==> src/rtl/ibpl_act_scheduler_pkg.sv <==
// Shared types and helpers for the interbackplane activity scheduler.
package ibpl_sched_pkg;

    localparam int CARDLET_IN_W = 8;

    typedef enum logic {
        IDLE  = 1'b0,
        VISIT = 1'b1
    } sched_state_e;

    // Stretch counter width; a stretch of 1 still needs one bit.
    function automatic int cnt_width(input int stretch);
        return (stretch < 1) ? 1 : $clog2(stretch + 1);
    endfunction

endpackage

==> src/rtl/ibpl_act_scheduler_edge_capture.sv <==
// Per-slot edge detector: prev/pending registers, pending is set-over-clear on a visit.
module ibpl_edge_capture
    import ibpl_sched_pkg::*;
#(
    parameter int N_CH = 6
) (
    input  logic                    clk,
    input  logic                    rst,
    input  logic [CARDLET_IN_W-1:0] in_i,
    input  logic [N_CH-1:0]         en_i,
    input  logic                    visit_i,
    output logic [N_CH-1:0]         pending_o
);

    logic            primed_q;
    logic [N_CH-1:0] prev_q;
    logic [N_CH-1:0] pend_q;
    logic [N_CH-1:0] pend_d;
    logic [N_CH-1:0] edge_w;

    // The first cycle after reset only loads prev, so static high inputs never look like edges.
    assign edge_w    = primed_q ? ((in_i[N_CH-1:0] ^ prev_q) & en_i) : '0;
    assign pend_d    = (visit_i ? '0 : pend_q) | edge_w;
    assign pending_o = pend_q;

    // NOTE: sequential state uses non-blocking assignments so every register samples pre-edge values.
    always_ff @(posedge clk or posedge rst) begin
        if (rst) begin
            primed_q <= 1'b0;
            prev_q   <= '0;
            pend_q   <= '0;
        end else begin
            primed_q <= 1'b1;
            prev_q   <= in_i[N_CH-1:0];
            pend_q   <= pend_d;
        end
    end

    generate
        if (N_CH < CARDLET_IN_W) begin : g_hi
            logic unused_hi;
            assign unused_hi = ^in_i[CARDLET_IN_W-1:N_CH];
        end
    endgenerate

endmodule

==> src/rtl/ibpl_act_scheduler.sv <==
// Round-robin activity scheduler: stretches captured edges into LED activity and arbitrates plugin errors.
module ibpl_act_scheduler
    import ibpl_sched_pkg::*;
#(
    parameter  int N_SLOTS       = 12,
    parameter  int N_CH          = 6,
    parameter  int STRETCH_SCANS = 3,
    localparam int SLOT_W        = $clog2(N_SLOTS)
) (
    input  logic                             clk,
    input  logic                             rst,
    input  logic                             scan_tick,
    input  logic [N_SLOTS*CARDLET_IN_W-1:0]  internal_in,
    input  logic [N_SLOTS*N_CH-1:0]          input_enable,
    input  logic [N_SLOTS-1:0]               plugin_error,
    input  logic                             err_clr,
    output logic [N_SLOTS*N_CH-1:0]          input_act,
    output logic                             err_any,
    output logic [SLOT_W-1:0]                err_slot,
    output logic                             scan_busy,
    output logic                             scan_wrap,
    output logic                             tick_overrun
);

    localparam int                CNT_W    = cnt_width(STRETCH_SCANS);
    localparam logic [CNT_W-1:0]  CNT_LOAD = CNT_W'(STRETCH_SCANS);
    localparam logic [SLOT_W-1:0] LAST_IDX = SLOT_W'(N_SLOTS - 1);

    sched_state_e       state_q, state_d;
    logic [SLOT_W-1:0]  idx_q, idx_d;
    logic               visit;
    logic [N_SLOTS-1:0] visit_s;
    logic [N_CH-1:0]    pending [N_SLOTS];
    logic [CNT_W-1:0]   cnt_q   [N_SLOTS][N_CH];
    logic [CNT_W-1:0]   cnt_d   [N_SLOTS][N_CH];
    logic               err_any_q, err_any_d;
    logic [SLOT_W-1:0]  err_slot_q, err_slot_d;
    logic               overrun_q, overrun_d;
    logic [SLOT_W-1:0]  low_idx;

    // NOTE: every always_comb output gets a default first, so no path can infer a latch.
    always_comb begin
        state_d   = state_q;
        idx_d     = idx_q;
        visit     = 1'b0;
        scan_wrap = 1'b0;
        case (state_q)
            IDLE: begin
                if (scan_tick) begin
                    state_d = VISIT;
                    idx_d   = '0;
                end
            end
            VISIT: begin
                visit = 1'b1;
                if (idx_q == LAST_IDX) begin
                    scan_wrap = 1'b1;
                    state_d   = IDLE;
                    idx_d     = '0;
                end else begin
                    idx_d = idx_q + SLOT_W'(1);
                end
            end
            default: state_d = IDLE;
        endcase
    end

    assign scan_busy = (state_q == VISIT);

    generate
        for (genvar s = 0; s < N_SLOTS; s++) begin : g_slot
            assign visit_s[s] = visit && (idx_q == SLOT_W'(s));
            ibpl_edge_capture #(.N_CH(N_CH)) u_cap (
                .clk       (clk),
                .rst       (rst),
                .in_i      (internal_in[s*CARDLET_IN_W +: CARDLET_IN_W]),
                .en_i      (input_enable[s*N_CH +: N_CH]),
                .visit_i   (visit_s[s]),
                .pending_o (pending[s])
            );
        end
    endgenerate

    // The visit consumes the pending value registered before this edge; a coinciding edge survives.
    always_comb begin
        cnt_d = cnt_q;
        for (int s = 0; s < N_SLOTS; s++) begin
            for (int c = 0; c < N_CH; c++) begin
                if (visit_s[s]) begin
                    if (!input_enable[s*N_CH + c])  cnt_d[s][c] = '0;
                    else if (pending[s][c])          cnt_d[s][c] = CNT_LOAD;
                    else if (cnt_q[s][c] != '0)      cnt_d[s][c] = cnt_q[s][c] - CNT_W'(1);
                end
            end
        end
    end

    always_comb begin
        input_act = '0;
        for (int s = 0; s < N_SLOTS; s++)
            for (int c = 0; c < N_CH; c++)
                input_act[s*N_CH + c] = (cnt_q[s][c] != '0) && input_enable[s*N_CH + c];
    end

    always_comb begin
        low_idx = '0;
        for (int s = N_SLOTS - 1; s >= 0; s--)
            if (plugin_error[s]) low_idx = SLOT_W'(s);
    end

    // A live plugin error outranks err_clr so a fault can never be silently dropped.
    always_comb begin
        err_any_d  = err_any_q;
        err_slot_d = err_slot_q;
        overrun_d  = overrun_q;
        if (err_clr) begin
            err_any_d  = 1'b0;
            err_slot_d = '0;
            overrun_d  = 1'b0;
        end
        if (|plugin_error && (!err_any_q || err_clr)) begin
            err_any_d  = 1'b1;
            err_slot_d = low_idx;
        end
        if (scan_tick && state_q == VISIT) overrun_d = 1'b1;
    end

    assign err_any      = err_any_q;
    assign err_slot     = err_slot_q;
    assign tick_overrun = overrun_q;

    always_ff @(posedge clk or posedge rst) begin
        if (rst) begin
            state_q    <= IDLE;
            idx_q      <= '0;
            err_any_q  <= 1'b0;
            err_slot_q <= '0;
            overrun_q  <= 1'b0;
            for (int s = 0; s < N_SLOTS; s++)
                for (int c = 0; c < N_CH; c++)
                    cnt_q[s][c] <= '0;
        end else begin
            state_q    <= state_d;
            idx_q      <= idx_d;
            err_any_q  <= err_any_d;
            err_slot_q <= err_slot_d;
            overrun_q  <= overrun_d;
            cnt_q      <= cnt_d;
        end
    end

endmodule

==> config.mk <==
export PLATFORM = ihp-sg13g2
export DESIGN_NAME = ibpl_act_scheduler
export DESIGN_NICKNAME = d
export VERILOG_FILES = /design/src/rtl/ibpl_act_scheduler_pkg.sv /design/src/rtl/ibpl_act_scheduler_edge_capture.sv /design/src/rtl/ibpl_act_scheduler.sv
export SDC_FILE = /design/constraint.sdc
export NUM_CORES = 1
export LEC_CHECK = 0
export BUFFER_PORTS_ARGS = -buffer_cell sg13g2_buf_4
export CAP_MARGIN = 15
export CORE_UTILIZATION = 50
export CTS_BUF_LIST = sg13g2_buf_8
export DETAILED_ROUTE_END_ITERATION = 7
export PLACE_DENSITY = 0.75
export SLEW_MARGIN = 20
export SYNTH_ARGS = -nofsm -noshare
export SYNTH_HDL_FRONTEND = slang
export SYNTH_SLANG_ARGS = --single-unit
==> constraint.sdc <==
create_clock -name clk -period 8.9 [get_ports clk]
set_input_delay 1.78 -clock clk [delete_from_list [all_inputs] [get_ports clk]]
set_output_delay 1.78 -clock clk [all_outputs]
set_load 0.02 [all_outputs]
# --- Yosys cells after proc, flatten, opt, wreduce, memory -nomap -nowiden ---
# Cells that the tools add are included.
# W data, S select, Z words.
classes:
  bitwise: 37
  n_eq_ne: 84
  n_mux: 266
  n_reduce_logical: 236
  n_addsub: 73
op_table:
  columns: ["op", "n"]
  rows:
  - ["$mux W2", 216]
  - ["$ne A3 B1 Y1 const B", 72]
  - ["$reduce_bool A2 Y1", 74]
  - ["$mux W6", 24]
  - ["$reduce_and A2 Y1", 72]
  - ["$sub A2 B1 Y2 const B", 72]
  - ["$logic_and A1 B1 Y1", 86]
  - ["$and A6 B6 Y6", 12]
  - ["$or A6 B6 Y6", 12]
  - ["$xor A6 B6 Y6", 12]
  - ["$mux W4", 16]
  - ["$eq A4 B3 Y1 const B", 4]
  - ["$eq A4 B4 Y1 const B", 4]
  - ["$reduce_or A12 Y1", 1]
  - ["$eq A4 B2 Y1 const B", 2]
  - ["$mux W1", 8]
  - ["$pmux W4 S2", 1]
  - ["$add A4 B1 Y4 const B", 1]
  - ["$eq A4 B1 Y1 const B", 1]
  - ["$logic_not A4 Y1", 1]
  - ["$ne A2 B2 Y1 const B", 1]
  - ["$pmux W1 S2", 1]
  - ["$logic_not A1 Y1", 1]
  - ["$logic_or A1 B1 Y1", 1]
  - ["$not A1 Y1", 1]
totals:
  out_inout_bits: 80
  in_bits: 184
  register_bits: 300

# --- Logic depth before layout (Yosys ltp) ---
# Gate-level depths: netlist (run 1).
logic_depth:
  word_depth: 13
  ltp_mapped: 9
  mapped_depth_nobuf: 5

# --- By module ---
# From an unflattened synthesis (run 1), not the netlist that was laid out.
unflattened:
  hier_cells: 1473
  area_unflattened_um2: 25844.2
by_module_without_submodules:
  columns: ["mod", "cells_per_inst", "instances", "area_per_inst_um2", "seq_area_each_um2"]
  rows:
  - ["ibpl_act_scheduler", 1005, 1, 15175.6, 7593.3]
  - ["ibpl_edge_capture", 39, 12, 889.1, 636.9]

# --- Worst setup path after synthesis (run 1) ---
# OpenSTA, ideal clock, no wires.
synth_path:
  path_type: "input-to-output"
  from: "in input_enable[50]"
  to: "out input_act[50]"
  arrival_ps: 1899
  cell_stages: 2
  setup_slack_ps: 5221
  path_buffers: 0
  t_required_ps: 7120
  cell_sequence: "o21ai_1 -> inv_1"
synth_via:
  elab_chain_cells: 1
synth_rtl:
  columns: ["item", "line_no", "source"]
  rows:
  - ["from (decl)", "ibpl_act_scheduler.sv:14", "input logic [N_SLOTS*N_CH-1:0] input_enable,"]
  - ["$logic_and A1 B1 Y1", "ibpl_act_scheduler.sv:102", "input_act[s*N_CH + c] = (cnt_q[s][c] != '0) && input_enable[s*N_CH + c];"]
  - ["to (decl)", "ibpl_act_scheduler.sv:17", "output logic [N_SLOTS*N_CH-1:0] input_act,"]
# No other way between the ends.

# --- Worst setup path in the final report (run 1) ---
layout_path:
  from: "in input_enable[19]"
  to: "out input_act[19]"
# The elaborated chain is that of the path after synthesis.

==> results by group, run 1 <==
Global route
  – GRT Total Usage: 0.0937
  – GR peak layer: Metal2
  – First-pass GRT wire length: 74600 µm
  – Vias in the first global route: 11200
  – GRT Metal3 Usage: 0.150
  – Initial antenna violation count: 0
  – Metal4 global-route usage: 0.00177
  – Grt Metal2 use: 0.231
  – Total gr overflow: 0
  – Largest net degree at the start of global routing: 9

STA
  – Slew margin rel.: 0.720
  – Post-route setup slack: 5.00 ns
  – Fmax: 257 MHz
  – Setup tns final: 0 ns
  – Final Skew: 0.00972 ns
  – Fin Hold WS: 0.286 ns
  – Final min period: 3.90 ns
  – Least-Margin Pin Slew: 0.703 ns
  – Final Slew Violations: 0
  – Final hold viol count: 0
  – Final setup violating endpoints: 0
  – Max-fanout violation count: 0
  – Final Cycle Share: 0.438
  – RSZ-0062 raised after global routing: false

Finish
  – Nets: 1965
  – Proportion of layout cells with a drive suffix above 1: 0.167
  – Final core utilization: 0.605
  – Non-Filler Instances: 1782
  – # diodes: 0
  – Final instance area: 29400 µm²
  – P&R area growth vs syn: 19.3%

Power
  – Pwr Total: 4.31 mW
  – VDD IR max: 3.05 mV
  – Static Leak: 1410 nW
  – PwrDens: 147 nW/µm²

Clock tree
  – # resized after CTS: 0
  – CTS sink count: 300
  – CTS Buf Count: 47
  – Worst-path clk slew: 0.03 ns
  – Worst-skew pair later-pin latency: 0.29 ns
  – Setup bufs post-CTS: 0
  – Max clock buf depth: 3
  – Hold_buf cts: 0
  – Root cell of the clock tree: buf_8
  – CTS tree: done
  – H-tree Lvls: 3

Die
  – N_taps: 0
  – Area of the core: 48600 µm²
  – Die Ht: 257 µm
  – Io pins: 264
  – Starting density of the core: 0.507
  – Row cnt: 58
  – Die width: 257 µm
  – Die area: 66100 µm²

Routing
  – DR iter-0 viols: 472
  – WL/cell: 26.7 µm
  – Vias/cell: 6.09
  – Total wire length: 47600 µm
  – Vias: 10900
  – Drt first pass iters: 4
  – DRC viols: 0
  – Antenna-violating nets left: 0

Synthesis
  – Syn_area_per_cell: 17.0 µm²
  – Most frequent cells after synthesis: o21ai_1, dfrbpq_1, inv_1, nand3_1, xor2_1
  – Count of unique library cells instantiated by Yosys: 31
  – Yosys top cell area share: 0.596
  – Yosys warns: 1
  – Synthesized area: 24700 µm²
  – Synth Net Count: 1632
  – Sequential element share of the synthesized area: 0.596
  – Cell with the most instances after synthesis: o21ai_1
  – Top cell type by total area after synthesis: dfrbpq_1
  – Syn Inst Count: 1448
  – Main synth FF type: dfrbpq_1
  – Yosys reg bits: 300
  – Area contributors post-synth: dfrbpq_1, o21ai_1, nand3_1

Critical path
  – CP arrival: 2.12 ns
  – CP startpoint kind: input port
  – Crit path max fanout: 5
  – CP Capture Type: primary output
  – CP required: 7.12 ns
  – Critical path type: in2out

Place
  – Post-DP HPWL: 37400 µm
  – Placed cell area: 28300 µm²
  – Dpl cells: 1732
  – Port Buf Inserts: 239
  – Placer Congestion: 0.553
  – Setup WS pre-CTS: 5.00 ns

Run status
  – Outcome: finished clean

Worst hold path
  – HP Class: reg2reg

Run
  – Max Cap Violations: 0
[area by class of cell]
class	count	area, µm²
clock buffer	49	1160
clock inverter	1	10.9
fill	2420	19200
inverter	272	1480
multi-input combinational	822	7890
sequential	300	14700
tie	1	7.26
timing repair buffer	337	4180
[final timing paths]
check	start	to	slack, ns	cells past startpoint
worst max-delay path	input_enable[19]	input_act[19]	5.00	4
worst min-delay path	g_slot[5].u_cap.pending_o[5]	cnt_q[73]	0.29	2
worst max register to register	scan_busy	cnt_q[124]	6.97	7
worst min register to register	g_slot[5].u_cap.pending_o[5]	cnt_q[73]	0.29	2
max in group asynchronous	rst	cnt_q[30]	5.66	8
min in group asynchronous	rst	cnt_q[72]	1.92	3
[metal layers]
metal | wire (µm) | up-vias
Metal3 | 21200 | 220
Metal2 | 25300 | 4930
Metal4 | 1020 | 3
Metal5 | 6 | -
Metal1 | - | 5704
[sequential cells by signal (all words and copies together), names as in the netlist]
name and count:
g_slot.u_cap.pending_o 72, idx_q 4, err_slot 4, g_slot.u_cap.prev_q 72
cnt_q 144, g_slot.u_cap.primed_q 1, tick_overrun 1, err_any 1
scan_busy 1
[power breakdown]
group	switching, mW	internal, mW
Sequential	0.219	2.42
Clock	0.329	0.407
Combinational	0.527	0.410
Total	1.07	3.24
[logic make-up (layout without fill, tap and decap cells)]
family / Yosys count / count (layout) / share of synthesized area
AO/OA/AOI/OAI: 450 / 450 / 0.168
XOR/XNOR: 72 / 72 / 0.0424
buffers and inverters: 325 / 659 / 0.0841
flip-flops: 300 / 300 / 0.596
other: 1 / 1 / 0.000294
AND/OR/NAND/NOR: 300 / 300 / 0.109
[cells in the final DEF, fill, tap and decap left out]
master	count
nand2b_2	1
nor4_2	3
nor3_2	1
nand3b_1	6
a22oi_1	26
nand3_1	167
nor4_1	2
tiehi	1
buf_1	98
a21o_1	3
o21ai_1	369
a21oi_1	51
inv_2	1
and2_1	3
nand2b_1	9
dfrbpq_1	300
and3_1	2
or2_1	4
and4_1	1
nor2_2	3
a221oi_1	1
buf_8	49
xor2_1	72
nor2_1	10
nor2b_1	29
nand2_1	56
inv_4	1
buf_4	239
inv_1	271
or3_1	1
nor3_1	2
[critical path: stages]
cell and delay [ns]:
buf_4 0.08, o21ai_1 0.05, inv_1 0.08, buf_4 0.12
Power figures use the tool's default switching activity.
==> run 2, diff against run 1 <==
--- a/config.mk
+++ b/config.mk
@@ -5,12 +5,13 @@
 export SDC_FILE = /design/constraint.sdc
 export NUM_CORES = 1
 export LEC_CHECK = 0
+export ABC_AREA = 1
 export BUFFER_PORTS_ARGS = -buffer_cell sg13g2_buf_4
 export CAP_MARGIN = 15
 export CORE_UTILIZATION = 50
 export CTS_BUF_LIST = sg13g2_buf_8
 export DETAILED_ROUTE_END_ITERATION = 7
-export PLACE_DENSITY = 0.75
+export PLACE_DENSITY = 0.77
 export SLEW_MARGIN = 20
 export SYNTH_ARGS = -nofsm -noshare
 export SYNTH_HDL_FRONTEND = slang
==> constraint.sdc (replaced) <==
create_clock -name clk -period 3.4 [get_ports clk]
set_input_delay 0.68 -clock clk [delete_from_list [all_inputs] [get_ports clk]]
set_output_delay 0.68 -clock clk [all_outputs]
set_load 0.02 [all_outputs]
==> run 2 against run 1 <==
- die area increased by 4.2%
- area after synthesis rose by 4.9%
- core utilization is essentially flat
- design area up 4.1%
- sequential power grew to 2.6 times the previous value
- wire length grew 0.68%
- first-iteration DRC count rose by 45%
- sequential cell count unchanged
==> results by group, run 2 <==
Routing
  – Total wire length: 47900 µm
  – DR iter-0 viols: 686
  – Vias: 11500
  – DRC viols: 0
  – Drt first pass iters: 5
  – Antenna-violating nets left: 0
  – WL/cell: 25.0 µm
  – Vias/cell: 6.02

STA
  – Final Cycle Share: 0.570
  – Fmax: 516 MHz
  – Slew margin rel.: 0.844
  – Final min period: 1.94 ns
  – Setup tns final: 0 ns
  – Final Skew: 0.00938 ns
  – Final Slew Violations: 0
  – Max-fanout violation count: 0
  – RSZ-0062 raised after global routing: false
  – Least-Margin Pin Slew: 0.392 ns
  – Final setup violating endpoints: 0
  – Final hold viol count: 0

Power
  – Pwr Total: 11.5 mW
  – Seq pwr share: 0.602
  – Switch share: 0.255
  – Power share of the combinational group: 0.231
  – Switching pwr: 2.94 mW
  – PwrDens: 377 nW/µm²
  – Static Leak: 1460 nW
  – Clk pwr share: 0.167
  – VDD IR max: 4.85 mV
  – Internal power: 8.59 mW

Critical path
  – Crit path max fanout: 7
  – Slowest cell delay on critical path: 0.30 ns
  – CP startpoint kind: flop
  – Reg2reg setup slack: 1.80 ns
  – Cell Chain, Critical Path: nand2_2, nor2_2, inv_2, nor3_2, buf_4
  – Critical Path Sink: scan_wrap
  – CP startpoint: scan_busy
  – Worst r2r src: scan_busy
  – Critical path type: reg2out
  – CP Capture Type: primary output
  – CP arrival: 1.26 ns
  – Slowest CP cell: nor3_2
  – RR Endpoint: cnt_q[7]
  – R2r worst-path depth: 9
  – CP required: 2.72 ns

Global route
  – Grt Metal2 use: 0.223
  – GRT Metal3 Usage: 0.142
  – First-pass GRT wire length: 75400 µm
  – Initial antenna violation count: 0
  – GRT Total Usage: 0.0897
  – Total gr overflow: 0
  – GR peak layer: Metal2
  – Vias in the first global route: 11700
  – Largest net degree at the start of global routing: 9
  – Metal4 global-route usage: 0.00100

Synthesis
  – Area contributors post-synth: dfrbpq_1, o21ai_1, nand3_1
  – Synth Net Count: 1759
  – Count of unique library cells instantiated by Yosys: 26
  – Yosys top cell area share: 0.568
  – Synthesized area: 25900 µm²
  – Syn Inst Count: 1575
  – Yosys reg bits: 300
  – Cell with the most instances after synthesis: dfrbpq_1
  – Sequential element share of the synthesized area: 0.568
  – Main synth FF type: dfrbpq_1
  – Most frequent cells after synthesis: dfrbpq_1, o21ai_1, inv_1, nand3_1, nand2_1
  – Top cell type by total area after synthesis: dfrbpq_1
  – Syn_area_per_cell: 16.4 µm²
  – Yosys warns: 1

Clock tree
  – CTS sink count: 300
  – # resized after CTS: 0
  – CTS Buf Count: 47
  – Max clock buf depth: 3
  – Root cell of the clock tree: buf_8
  – Worst-path clk slew: 0.03 ns
  – Worst-skew pair later-pin latency: 0.28 ns
  – Hold_buf cts: 0
  – Setup bufs post-CTS: 0
  – CTS tree: done
  – H-tree Lvls: 3

Die
  – Starting density of the core: 0.511
  – Die area: 68900 µm²
  – Area of the core: 50600 µm²
  – Die width: 263 µm
  – Io pins: 264
  – N_taps: 0
  – Row cnt: 59
  – Die Ht: 263 µm

Worst hold path
  – HP Class: reg2reg
  – Hold path startpoint: g_slot[5].u_cap.pending_o[1]

Place
  – Placer Congestion: 0.542
  – Port Buf Inserts: 239
  – Post-DP HPWL: 38200 µm

Finish
  – P&R area growth vs syn: 18.3%
  – Leading cell types in the layout, fill and taps excluded: dfrbpq_1, o21ai_1, inv_1
  – # diodes: 0
  – Largest reg by FF count: cnt_q
  – Final core utilization: 0.605
  – Max FFs per register: 144
  – Fill cells: 2540
  – Commonest non-fill, non-tap cell in the layout: dfrbpq_1
  – Proportion of layout cells with a drive suffix above 1: 0.177
  – Nets: 2101

Run status
  – Outcome: finished clean

Run
  – Max Cap Violations: 0
## run 2: layout make-up
cell class | count | area [µm²] | share of cell area
Clock buffer | 49 | 1160 | 0.0377
Sequential cell | 300 | 14700 | 0.480
Tie cell | 1 | 7.26 | 0.000237
Inverter | 271 | 1520 | 0.0496
Multi-Input combinational cell | 972 | 9140 | 0.299
Timing Repair Buffer | 324 | 4090 | 0.134
Clock inverter | 1 | 10.9 | 0.000356
## run 2: per-layer routing
layer / vias up / routed length (µm)
Metal3: 230 / 21200
Metal5: - / 12
Metal2: 5184 / 25800
Metal4: 4 / 967
Metal1: 6131 / -
## run 2: worst min-delay path by stage
stage	end	slack [ns]	depth (start not counted)
after floorplan	cnt_q[25]	0.27	2
after global placement	cnt_q[83]	0.28	2
after detailed placement	cnt_q[83]	0.28	2
after CTS	cnt_q[83]	0.29	2
after global routing	cnt_q[27]	0.31	2
final	cnt_q[81]	0.29	2
## run 2: cells by family after synthesis
family          count (synthesis)  share of synthesized area
flops                         300                      0.568
xor+xnor                       72                     0.0404
simple gates                  470                      0.154
other cells                     1                   0.000280
compound gates                430                      0.159
buf+inv                       302                     0.0787
## run 2: power by group through the flow
| stage | sequential (mW) | clock (mW) | combinational [mW] |
|---|---|---|---|
| after detailed placement | 6.98 | 0 | 2.65 |
| after global routing | 7.04 | 2.08 | 2.98 |
| final | 6.94 | 1.93 | 2.66 |
| after CTS | 6.94 | 1.96 | 2.67 |
| after global placement | 6.94 | 0 | 2.52 |
| after floorplan | 6.86 | 0 | 1.85 |
## run 2: critical path: cells and delay by family, from the launching register on
kind	cells	cell delay, ns
buffers and inverters	2	0.25
flip-flops	1	0.25
AND/OR/NAND/NOR	3	0.47
## run 2: stage by stage
stage	setup WS [ns]	cell area (µm²)	hold slack, ns	cells
3_5_place_dp	1.50	29500	0.279	1868
3_3_place_gp	1.55	29500	0.277	1868
6_report	1.46	30600	0.290	1918
2_1_floorplan	1.20	25900	0.271	1575
4_1_cts	1.42	30600	0.287	1918
5_1_grt	1.31	30600	0.305	1918
==> run 3, diff against run 2 <==
--- a/config.mk
+++ b/config.mk
@@ -5,13 +5,13 @@
 export SDC_FILE = /design/constraint.sdc
 export NUM_CORES = 1
 export LEC_CHECK = 0
-export ABC_AREA = 1
+export ABC_AREA = 0
 export BUFFER_PORTS_ARGS = -buffer_cell sg13g2_buf_4
 export CAP_MARGIN = 15
 export CORE_UTILIZATION = 50
 export CTS_BUF_LIST = sg13g2_buf_8
 export DETAILED_ROUTE_END_ITERATION = 7
-export PLACE_DENSITY = 0.77
+export PLACE_DENSITY = 0.78
 export SLEW_MARGIN = 20
 export SYNTH_ARGS = -nofsm -noshare
 export SYNTH_HDL_FRONTEND = slang
==> constraint.sdc (replaced) <==
create_clock -name clk -period 1.7 [get_ports clk]
set_input_delay 0.34 -clock clk [delete_from_list [all_inputs] [get_ports clk]]
set_output_delay 0.34 -clock clk [all_outputs]
set_load 0.02 [all_outputs]
==> run 3 against run 2 <==
- count of clock-buffer cells in the layout grew 1
- core utilization grew 0.77 points
- via count shrank 5.6%
- combinational power grew 88%
- largest power group unchanged
- wire length shrank 0.31%
- critical path depth shrank 1
- design area shrank 2.8%
- non-clock buffer count grew 39
==> results by group, run 3 (synthesis gave the netlist of run 1 again) <==
Clock tree
  – Worst-skew pair later-pin latency: 0.29 ns
  – CTS sink count: 300
  – Worst-path clk slew: 0.03 ns
  – CTS Buf Count: 47
  – Max clock buf depth: 3
  – Root cell of the clock tree: buf_8
  – H-tree Lvls: 3
  – Setup bufs post-CTS: 0
  – CTS tree: done

Routing
  – DRC viols: 0
  – Drt first pass iters: 5
  – Antenna-violating nets left: 0
  – Vias/cell: 6.03
  – Vias: 10900
  – WL/cell: 26.4 µm
  – Total wire length: 47800 µm
  – DR iter-0 viols: 569

Global route
  – Total gr overflow: 0
  – Grt Metal2 use: 0.232
  – Initial antenna violation count: 0
  – Metal4 global-route usage: 0.000589
  – Vias in the first global route: 11200
  – GRT Metal3 Usage: 0.150
  – GR peak layer: Metal2
  – Largest net degree at the start of global routing: 9
  – First-pass GRT wire length: 74800 µm
  – GRT Total Usage: 0.0937

STA
  – Slew margin rel.: 0.838
  – Fin Hold WS: 0.144 ns
  – Final Skew: 0.00795 ns
  – Least-Margin Pin Slew: 0.406 ns
  – Final hold viol count: 0
  – Setup tns final: 0 ns
  – RSZ-0062 raised after global routing: false
  – Final Cycle Share: 0.909
  – Final Slew Violations: 0
  – Post-route setup slack: 0.154 ns
  – Final setup violating endpoints: 0
  – Final min period: 1.55 ns
  – Fmax: 647 MHz
  – Max-fanout violation count: 0

Critical path
  – Slowest cell delay on critical path: 0.26 ns
  – RR Endpoint: cnt_q[128]
  – Worst r2r src: idx_q[1]
  – CP arrival: 1.21 ns
  – Critical path type: reg2out
  – Reg2reg setup slack: 0.19 ns
  – CP startpoint: idx_q[3]
  – CP Capture Type: primary output
  – Crit path max fanout: 7
  – CP startpoint kind: flop
  – CP required: 1.36 ns
  – Cell Chain, Critical Path: nor2b_1, nand2_2, inv_2, buf_4
  – Critical Path Sink: scan_wrap
  – R2r worst-path depth: 6
  – Slowest CP cell: dfrbpq_1

Place
  – Setup WS pre-CTS: 0.189 ns
  – Post-DP HPWL: 37700 µm
  – Placer Congestion: 0.560
  – Port Buf Inserts: 239

Finish
  – # diodes: 0
  – P&R area growth vs syn: 20.7%
  – Largest reg by FF count: cnt_q
  – Commonest non-fill, non-tap cell in the layout: o21ai_1
  – Max FFs per register: 144
  – Fill cells: 2467
  – Proportion of layout cells with a drive suffix above 1: 0.175
  – Leading cell types in the layout, fill and taps excluded: o21ai_1, dfrbpq_1, inv_1
  – Nets: 1991

Die
  – N_taps: 0
  – Die area: 66100 µm²
  – Starting density of the core: 0.507
  – Die Ht: 257 µm
  – Die width: 257 µm
  – Io pins: 264
  – Area of the core: 48600 µm²
  – Row cnt: 58

Power
  – Static Leak: 1390 nW
  – VDD IR max: 11.7 mV
  – PwrDens: 764 nW/µm²

Run
  – Max Cap Violations: 0

Worst hold path
  – HP Class: in2reg

Run status
  – Outcome: finished clean
[run 3: cell count changes in the layout (fill, tap and decap cells not counted), moves of 13 or more]
cell / before / now
o21ai_1: 286 / 369
nor2_1: 87 / 10
nand2_1: 121 / 55
nand3_1: 225 / 167
a21oi_1: 90 / 51
a21o_1: 41 / 3
a22oi_1: 0 / 26
nor2b_1: 4 / 29
buf_1: 84 / 107
nand2_2: 19 / 1
a21oi_2: 13 / 0
[run 3: critical path: cells and delay by family (launching register included)]
kind | cells | cell delay, ns
flops | 1 | 0.26
buf+inv | 2 | 0.28
simple gates | 2 | 0.38
[run 3: what timing repair did]
item | in CTS | in global routing
endpoints found under the setup margin | 0 | 1
hold endpoints to repair | 0 | 0
hold buffers | 0 | 0
gates resized for setup | 0 | 1
[run 3: cell type report]
cell class,count,area [µm²],area share
inverters,272,1500,0.0502
repair buffers,363,4500,0.151
clock inverters,1,5.44,0.000183
clock buffers,50,1180,0.0396
multi-input cells,822,7890,0.265
flip-flops and latches,300,14700,0.494
tie cells,1,7.26,0.000244
[run 3: through the flow]
stage	instances	cell area [µm²]	utilization	power (mW)
CTS	1809	29800	0.612	22.8
finish	1809	29800	0.612	22.7
global route	1809	29800	0.612	23.9
floorplan	1448	24700	-	17.0
global placement	1758	28600	0.588	18.5
detailed placement	1758	28600	0.588	18.9
[run 3: worst min-delay path by stage]
stage	from	to	slack (ns)	cells past startpoint
after floorplan	g_slot[3].u_cap.pending_o[3]	cnt_q[101]	0.27	2
after global placement	g_slot[4].u_cap.pending_o[5]	cnt_q[85]	0.27	2
after detailed placement	g_slot[4].u_cap.pending_o[5]	cnt_q[85]	0.28	2
after CTS	internal_in[57]	g_slot[7].u_cap.prev_q[1]	0.12	1
after global routing	internal_in[20]	g_slot[2].u_cap.prev_q[4]	0.10	1
final	internal_in[2]	g_slot[0].u_cap.prev_q[2]	0.14	1
[run 3: layer usage]
layer | vias up | wire length, µm
Metal1 | 5766 | -
Metal2 | 4956 | 25600
Metal3 | 181 | 21400
Metal4 | 2 | 743
Metal5 | - | 4
[run 3: where the power goes]
group	switching [mW]	internal (mW)	total (mW)
registers	1.16	12.7	13.8
clock network	1.74	2.17	3.91
logic	2.77	2.23	5.00
